`config.mk`:
```
export PLATFORM = ihp-sg13g2
export DESIGN_NAME = fifo_drain_ctrl
export DESIGN_NICKNAME = d
export VERILOG_FILES = /design/src/rtl/fifo_pkg.sv /design/src/rtl/fifo_skid_buf.sv /design/src/rtl/fifo_drain_ctrl.sv
export SDC_FILE = /design/constraint.sdc
export NUM_CORES = 1
export LEC_CHECK = 0
export BUFFER_PORTS_ARGS = -buffer_cell sg13g2_buf_2
export CORE_ASPECT_RATIO = 0.75
export CORE_MARGIN = 24
export CORE_UTILIZATION = 41
export DETAILED_ROUTE_END_ITERATION = 10
export PLACE_DENSITY = 0.66
export SLEW_MARGIN = 10
export SYNTH_ARGS = -nofsm -noshare
export SYNTH_HDL_FRONTEND = slang
export SYNTH_HIERARCHICAL = 1
export SYNTH_SLANG_ARGS = --single-unit
```
`constraint.sdc`:
```
create_clock -name clk -period 1.1 [get_ports clk]
set_input_delay 0.055 -clock clk [delete_from_list [all_inputs] [get_ports clk]]
set_output_delay 0.055 -clock clk [all_outputs]
set_load 0.005 [all_outputs]
```
`src/rtl/fifo_pkg.sv`:
```
// Shared types and constants for the FIFO drain controller and its skid buffer.
package fifo_pkg;

  localparam int FIFO_WIDTH_DEF = 32;
  localparam int CNT_WIDTH_DEF  = 16;
  localparam int RD_LAT         = 1;
  localparam int BUF_DEPTH      = 2;

  typedef enum logic [1:0] {
    IDLE,
    ACTIVE,
    FLUSH
  } drain_state_e;

endpackage

```
`src/rtl/fifo_skid_buf.sv`:
```
// Two-entry FIFO-ordered holding buffer; head is always entry 0 and is fully registered.
module fifo_skid_buf
  import fifo_pkg::*;
#(
  parameter int WIDTH = FIFO_WIDTH_DEF
) (
  input  logic             clk,
  input  logic             rst_n,
  input  logic             push,
  input  logic [WIDTH-1:0] data_in,
  input  logic             pop,
  output logic [WIDTH-1:0] head,
  output logic [1:0]       count
);

  logic [WIDTH-1:0] entry_reg  [BUF_DEPTH];
  logic [WIDTH-1:0] entry_next [BUF_DEPTH];
  logic [1:0]       count_reg, count_next;
  logic             shift;
  logic [1:0]       wr_idx;

  assign shift      = pop && (count_reg != 2'd0);
  // A push lands in the first free slot after any same-cycle shift.
  assign wr_idx     = count_reg - {1'b0, shift};
  assign count_next = count_reg + {1'b0, push} - {1'b0, shift};

  for (genvar gi = 0; gi < BUF_DEPTH; gi++) begin : g_entry
    if (gi < BUF_DEPTH - 1) begin : g_shift
      assign entry_next[gi] = (push && wr_idx == 2'(gi)) ? data_in :
                              shift                      ? entry_reg[gi+1] :
                                                           entry_reg[gi];
    end else begin : g_last
      assign entry_next[gi] = (push && wr_idx == 2'(gi)) ? data_in : entry_reg[gi];
    end
  end

  always_ff @(posedge clk or negedge rst_n) begin
    if (!rst_n) begin
      count_reg <= 2'd0;
      for (int i = 0; i < BUF_DEPTH; i++) entry_reg[i] <= '0;
    end else begin
      count_reg <= count_next;
      for (int i = 0; i < BUF_DEPTH; i++) entry_reg[i] <= entry_next[i];
    end
  end

  assign head  = entry_reg[0];
  assign count = count_reg;

endmodule

```
`src/rtl/fifo_drain_ctrl.sv`:
```
// Drains an upstream FIFO (1-cycle read latency) into a valid/ready stream via a 2-entry buffer.
// Optional popped-word counter port pop_cnt is built only when FIFO_DRAIN_CNT_EN is defined.
module fifo_drain_ctrl
  import fifo_pkg::*;
#(
  parameter int FIFO_WIDTH = FIFO_WIDTH_DEF,
  parameter int CNT_WIDTH  = CNT_WIDTH_DEF
) (
  input  logic                  clk,
  input  logic                  rstN,
  input  logic                  drain_en,
  input  logic                  fifo_empty,
  input  logic [FIFO_WIDTH-1:0] fifo_data_out,
  output logic                  fifo_rd_en,
  output logic                  m_valid,
  output logic [FIFO_WIDTH-1:0] m_data,
  input  logic                  m_ready,
  output logic                  busy
`ifdef FIFO_DRAIN_CNT_EN
  ,
  output logic [CNT_WIDTH-1:0]  pop_cnt
`endif
);

  drain_state_e state_reg, state_next;
  logic         inflight_reg;
  logic [1:0]   occ;
  logic         pop;
  logic [2:0]   pending_eff;

  fifo_skid_buf #(
    .WIDTH(FIFO_WIDTH)
  ) u_buf (
    .clk    (clk),
    .rst_n  (rstN),
    .push   (inflight_reg),
    .data_in(fifo_data_out),
    .pop    (pop),
    .head   (m_data),
    .count  (occ)
  );

  assign m_valid = (occ != 2'd0);
  assign pop     = m_valid && m_ready;
  assign busy    = inflight_reg || (occ != 2'd0);

  // Occupancy plus in-flight, crediting the slot a same-cycle pop frees so a full-rate stream never stalls.
  assign pending_eff = {1'b0, occ} - {2'b0, pop} + {2'b0, inflight_reg};
  assign fifo_rd_en  = drain_en && !fifo_empty && (state_reg == ACTIVE) &&
                       (pending_eff < 3'(BUF_DEPTH));

  always_ff @(posedge clk or negedge rstN) begin
    if (!rstN) begin
      state_reg    <= IDLE;
      inflight_reg <= 1'b0;
    end else begin
      state_reg    <= state_next;
      inflight_reg <= fifo_rd_en;
    end
  end

  always_comb begin
    state_next = state_reg;
    case (state_reg)
      IDLE:    if (drain_en) state_next = ACTIVE;
      ACTIVE:  if (!drain_en) state_next = busy ? FLUSH : IDLE;
      FLUSH:   if (!inflight_reg && occ == 2'd0) state_next = IDLE;
      default: state_next = IDLE;
    endcase
  end

`ifdef FIFO_DRAIN_CNT_EN
  logic [CNT_WIDTH-1:0] cnt_reg;

  always_ff @(posedge clk or negedge rstN) begin
    if (!rstN) begin
      cnt_reg <= '0;
    end else if (fifo_rd_en) begin
      cnt_reg <= cnt_reg + CNT_WIDTH'(1);
    end
  end

  assign pop_cnt = cnt_reg;
`else
  // Counter width only matters when the counter is built; keep it referenced for width sanity.
  if (CNT_WIDTH < 1) begin : g_cnt_width_unused
  end
`endif

endmodule

```
==> out/metrics.cfg, run 1 <==
[worst_setup_path]
crit_path_max_fanout = 8
slowest_stage = dfrbpq_2
crit_chain = nor2_2 -> nor2_2 -> o21ai_1 -> buf_2 -> buf_8 -> mux2_1 -> mux2_1
path_class = reg2reg
cp.arrival_ns = 1.23
cp-end-kind = register
crit_path_start_kind = register
required_ns = 1.27
critPathMaxStageDelay_ns = 0.19

[floorplanning]
initial_core_util_pct = 42.3
nWellTaps = 0
fp.dieArea_sq_mm = 0.0288
die_h_um = 153
die_w_um = 188
std_cell_rows = 27
io_pins = 72
coreArea_sq_mm = 0.0143

[logic_synthesis]
syn_area_per_cell_sq_um = 25.2
yosysTopAreaCellShare_pct = 56.1
yosysTopAreaCell = dfrbpq_1
synth_cells = 239
ys_warn_count = 4
syn_nets = 276
yosys.cell_types.count = 25
syn_area_sq_mm = 0.00602
synth-seq-cells = 69
yosys-top-cells-area = dfrbpq_1 56%, mux2_1 28%, buf_16 4.5%
ys_seq_area_share_pct = 56.1

[placed_design]
gp_congestion = 0.526
dp_cells = 308
dpl-instance-area_sq_mm = 0.00660
io_buffers = 71
dp_hpwl_um = 7810

[run_status]
violations = fanout limit
status = complete, but fails checks

[finish]
layout_commonest_cell = mux2_1
fin_util_pct = 56.8
area_growth_pct = 34.5
final_nets = 407
drive_above_1_share_pct = 33.2
finalNonFillerCells = 379
layout_common_cells = 94 x mux2_1, 83 x buf_2, 67 x dfrbpq_1
final_cell_area_sq_mm = 0.00810
diodes = 0

[drt]
ant_nets = 0
drt-initial-drc-count = 68
avgViaCountPerCell = 5.43
wl_per_cell_um = 28.4
route.detailed.drc = 0
wl_um = 10700
drt_pass1_iterations = 4
route.vias.total = 2057

[clock_tree]
cts_buffer_depth = 2
clock_sinks = 69
clockRootBuffer = buf_8
cts_max_level = 4
insertion_delay_ns = 0.29
numCtsBuffers = 17
cts_tree = done
clkTransAtPathRegs_ns = 0.03

[global_route]
overflow = 0
grt_pass1_wl_um = 16800
grt_max_degree = 17
antenna_found_initial = 0
gr-usage-all-layers_pct = 5.25
grt_pass1_vias = 2411

[min_path]
hold_path_class = in2async

[power]
leakage_nw = 471
p_switching_mw = 2.00
total_power_mw = 10.7
pwr-share-clk_pct = 28.9
swShare_pct = 18.6
combPwrFrac_pct = 21.2
pwr-share-seq_pct = 50.0
ir_worst_vdd_mv = 17.0
p_int_mw = 8.74
powerDensity_mw_per_mm2 = 1330

[sta]
period_minus_slack_ns = 1.06
setup_viol = 0
finalMaxSlewViolations = 0
finClkSkew_ns = 0.00432
drv_fanout = 1
fmax_mhz = 944
hold_viol = 0
rsz0062_at_grt = true
finalSetupTns_ns = 0
fin_crit_sh_pct = 96.3
slew_headroom_pct = 91.4
worst_pin_slew_ns = 0.215

[flow_run]
maxCapViolations = 0

[worst paths after layout]
path                                startpoint                  end  cells past startpoint  slack (ns)
worst max-delay path            u_buf/count[0]       u_buf/head[12]                      7        0.04
worst min-delay path                      rstN  u_buf/entry_reg[30]                      1        0.02
worst max register to register  u_buf/count[0]       u_buf/head[12]                      7        0.04
worst min register to register    state_reg[1]         state_reg[0]                      1        0.29
max in group asynchronous                 rstN  u_buf/entry_reg[15]                      3        0.71
min in group clk                  state_reg[1]         state_reg[0]                      1        0.29
[routing by layer]
layer	routed length (um)	part of all wire [%]	track usage (%)	vias to the layer above
Metal5	0	0	0	-
Metal4	2	0.019	0	0
Metal3	5170	48	9.08	2
Metal2	5580	52	12.3	917
Metal1	-	-	-	1138
[final cells by class]
type / count / area, sq um
clock inverter: 11 / 59.9
timing repair buffer: 155 / 1850
clock buffer: 17 / 749
inverter: 3 / 18.1
sequential: 69 / 3380
multi-input combinational: 124 / 2040
fill: 695 / 6160
[worst max-delay path: cells and delay by family (launching register included)]
kind | cells | cell delay (ns)
buffers and inverters | 2 | 0.25
muxes | 2 | 0.28
AOI/OAI and AO/OA | 1 | 0.08
and+or+nand+nor | 2 | 0.14
DFF | 1 | 0.19
[cells in the mapped netlist (all sizes together)]
master / count
a21o: 1
a21oi: 2
a221oi: 1
a22oi: 1
and2: 2
and4: 1
buf: 43
dfrbpq: 69
inv: 3
mux2: 96
nand2: 2
nand2b: 6
nand3b: 1
nor2: 2
nor2b: 4
nor3: 1
o21ai: 3
xor2: 1
[through the flow]
step / setup slack, ns / hold WS [ns]
floorplan: 0.00821 / 0.152
global placement: 0.0286 / 0.231
detailed placement: -0.0136 / 0.234
CTS: 0.000517 / 0.00536
global route: -0.0353 / 0.00338
finish: 0.0406 / 0.0157
[cells by family (layout without fill, tap and decap cells)]
kind of cell | Yosys count | count (layout) | share of synthesized area (%)
AOI/OAI and AO/OA | 8 | 8 | 1.38
xor gates and xnor gates | 1 | 1 | 0.241
buffers and inverters | 46 | 186 | 10.2
DFF | 69 | 69 | 56.1
muxes | 96 | 96 | 29.0
and+or+nand+nor | 19 | 19 | 3.10
[power by group through the flow]
stage	clock, mW	combinational, mW	sequential, mW
after floorplan	0	1.65	5.26
after CTS	3.15	2.27	5.38
after detailed placement	0	2.17	5.40
after global routing	3.26	2.50	5.49
final	3.10	2.27	5.37
after global placement	0	2.13	5.38
[what timing repair did]
item                       4_1_cts  5_1_grt
setup endpoints to repair       23       48
hold endpoints to repair        66        0
pin swaps                        1        5
resized for setup                4        5
setup buffers                    1        7
hold buffers                    35        0
No activity file was read; power rests on OpenSTA's default activity.
==> run 2: changes to the inputs <==
--- a/config.mk
+++ b/config.mk
@@ -6,7 +6,7 @@
 export NUM_CORES = 1
 export LEC_CHECK = 0
 export BUFFER_PORTS_ARGS = -buffer_cell sg13g2_buf_2
-export CORE_ASPECT_RATIO = 0.75
+export CORE_ASPECT_RATIO = 1.2
 export CORE_MARGIN = 24
 export CORE_UTILIZATION = 41
 export DETAILED_ROUTE_END_ITERATION = 10
==> run 2 against run 1 <==
  * The flow still finishes with violations (fanout limit)
  * Flip-flop and latch count unchanged
  * Clock power decreased by 41%
  * Sequential power about the same
  * Routed wire length increased by 2.6%
  * Critical path type unchanged
  * Highest routed layer unchanged
==> out/metrics.cfg, run 2 (synthesized netlist as in run 1, its figures left out) <==
[drt]
route.vias.total = 2082  ; +1.2%
route.detailed.drc = 0  ; unchanged
wl_metal3_um = 4980  ; -3.6%
ant_nets = 0  ; unchanged
wl_um = 11000  ; +2.6%
drt-initial-drc-count = 65  ; -4.4%
wl_metal4_um = 20  ; +900%
drt_pass1_iterations = 4  ; unchanged
wl_per_cell_um = 29.2  ; +2.8%
avgViaCountPerCell = 5.51  ; +1.5%
wl_metal2_um = 6020  ; +7.9%

[clock_tree]
cts_max_level = 4  ; unchanged
clock_sinks = 69  ; unchanged
insertion_delay_ns = 0.33  ; +0.04 ns
clockRootBuffer = buf_4
clkTransAtPathRegs_ns = 0.03  ; about the same
numCtsBuffers = 17  ; unchanged
cts_buffer_depth = 2  ; unchanged
cts_tree = done

[worst_setup_path]
cp.arrival_ns = 1.31  ; +0.08 ns
required_ns = 1.31  ; +0.04 ns
crit_path_start_kind = register
slowest_stage = dfrbpq_2
crit_path_max_fanout = 6  ; -2
cp-end-kind = register
critPathMaxStageDelay_ns = 0.20  ; about the same
crit_chain = buf_2 -> o21ai_1 -> buf_2 -> buf_8 -> mux2_1 -> mux2_1
path_class = reg2reg

[floorplanning]
io_pins = 72  ; unchanged
fp.dieArea_sq_mm = 0.0287  ; -0.25%
nWellTaps = 0  ; unchanged
die_w_um = 159  ; -16%
coreArea_sq_mm = 0.0142  ; -0.47%
std_cell_rows = 34  ; +26%
initial_core_util_pct = 42.5  ; +0.20 points
die_h_um = 181  ; +18%

[finish]
fin_util_pct = 55.2  ; -1.6 points
diodes = 0  ; unchanged
layout_commonest_cell = mux2_1
drive_above_1_share_pct = 33.1  ; -0.18 points
final_nets = 406  ; -0.25%
area_growth_pct = 30.0
layout_common_cells = 94 x mux2_1, 78 x buf_2, 67 x dfrbpq_1
final_cell_area_sq_mm = 0.00783  ; -3.3%

[placed_design]
pre_cts_ws_ns = -0.00219  ; +0.0114 ns
dpl-instance-area_sq_mm = 0.00653  ; -1.1%
gp_congestion = 0.524  ; -0.49%
io_buffers = 71  ; unchanged
dp_hpwl_um = 8010  ; +2.5%

[sta]
finClkSkew_ns = 0.00312  ; -0.00120 ns
finalMaxSlewViolations = 0  ; unchanged
worst_pin_slew_ns = 0.215  ; -0.000953 ns
slew_headroom_pct = 91.4  ; about the same
hold_viol = 0  ; unchanged
rsz0062_at_grt = true
layout_setup_ws_ns = 0.00518  ; -0.0354 ns
period_minus_slack_ns = 1.09  ; +0.0354 ns
timing.hold.ws_ns = 0.280  ; +0.265 ns
drv_fanout = 1  ; unchanged
fmax_mhz = 913  ; -3.2%
fin_crit_sh_pct = 99.5  ; +3.2 points
setup_viol = 0  ; unchanged

[flow_run]
maxCapViolations = 0  ; unchanged

[power]
powerDensity_mw_per_mm2 = 1210  ; -8.5%
leakage_nw = 471  ; about the same
ir_worst_vdd_mv = 10.3  ; -40%

[global_route]
grt_pass1_vias = 2421  ; +0.41%
grt_max_degree = 17  ; unchanged
overflow = 0  ; unchanged
gr-usage-all-layers_pct = 5.24  ; -0.016 points
antenna_found_initial = 0  ; unchanged
grt_pass1_wl_um = 16900  ; +0.68%

[min_path]
hold_path_class = reg2reg

[run_status]
status = complete, but fails checks
violations = fanout limit

==> run 2: changes by cell type in the layout (fill, tap and decap cells not counted), sizes merged <==
| cell | previous run | this run |
|---|---|---|
| buf | 137 | 135 |
| dlygate4sd3 | 35 | 36 |
==> run 2: path summary, 6_finish.rpt <==
kind,startpoint,endpoint,slack (ns),cells past startpoint
worst min-delay path,state_reg[1],state_reg[0],0.28,1
max in group asynchronous,rstN,u_buf/head[27],0.38,4
worst max register to register,u_buf/count[1],u_buf/head[14],0.005,6
min in group asynchronous,rstN,u_buf/head[9],0.36,2
worst min register to register,state_reg[1],state_reg[0],0.28,1
worst max-delay path,u_buf/count[1],u_buf/head[14],0.005,6
==> run 2: critical path, delay by kind of cell, from the launching register on <==
| family | cells | cell delay, ns |
|---|---|---|
| flip-flops | 1 | 0.20 |
| buffers and inverters | 3 | 0.33 |
| AO/OA/AOI/OAI | 1 | 0.17 |
| multiplexers | 2 | 0.27 |
==> run 2: layout make-up <==
cell class	count	area [sq um]
fillers	728	6360
flip-flops and latches	69	3380
multi-input cells	124	2040
repair buffers	154	1940
clock buffers	17	392
clock inverters	11	59.9
inverters	3	18.1
==> run 2: per-layer routing <==
layer	global-route usage [%]	share of wire [%]	vias up
Metal4	0	0.18	0
Metal3	8.56	45	6
Metal1	-	-	1131
Metal2	12.9	55	945
Metal5	0	0	-
==> run 2: through the flow <==
stage	TNS, ns	power (mW)	instances
global route	-2.83	10.0	378
CTS	-0.00238	9.51	373
detailed placement	-0.00531	7.55	305
finish	0	9.51	378
global placement	0	7.49	305
floorplan	0	6.90	239
==> run 2: report_power, final <==
group | switching (mW) | internal, mW
registers | 0.379 | 4.98
clock network | 0.698 | 1.12
logic | 0.730 | 1.59
==> run 2: what timing repair did <==
item	4_1_cts	5_1_grt
hold buffers	36	0
setup buffers	4	5
resized for setup	3	18
cloned	0	0
pin swaps	1	5
hold endpoints to repair	70	0
setup endpoints to repair	20	64
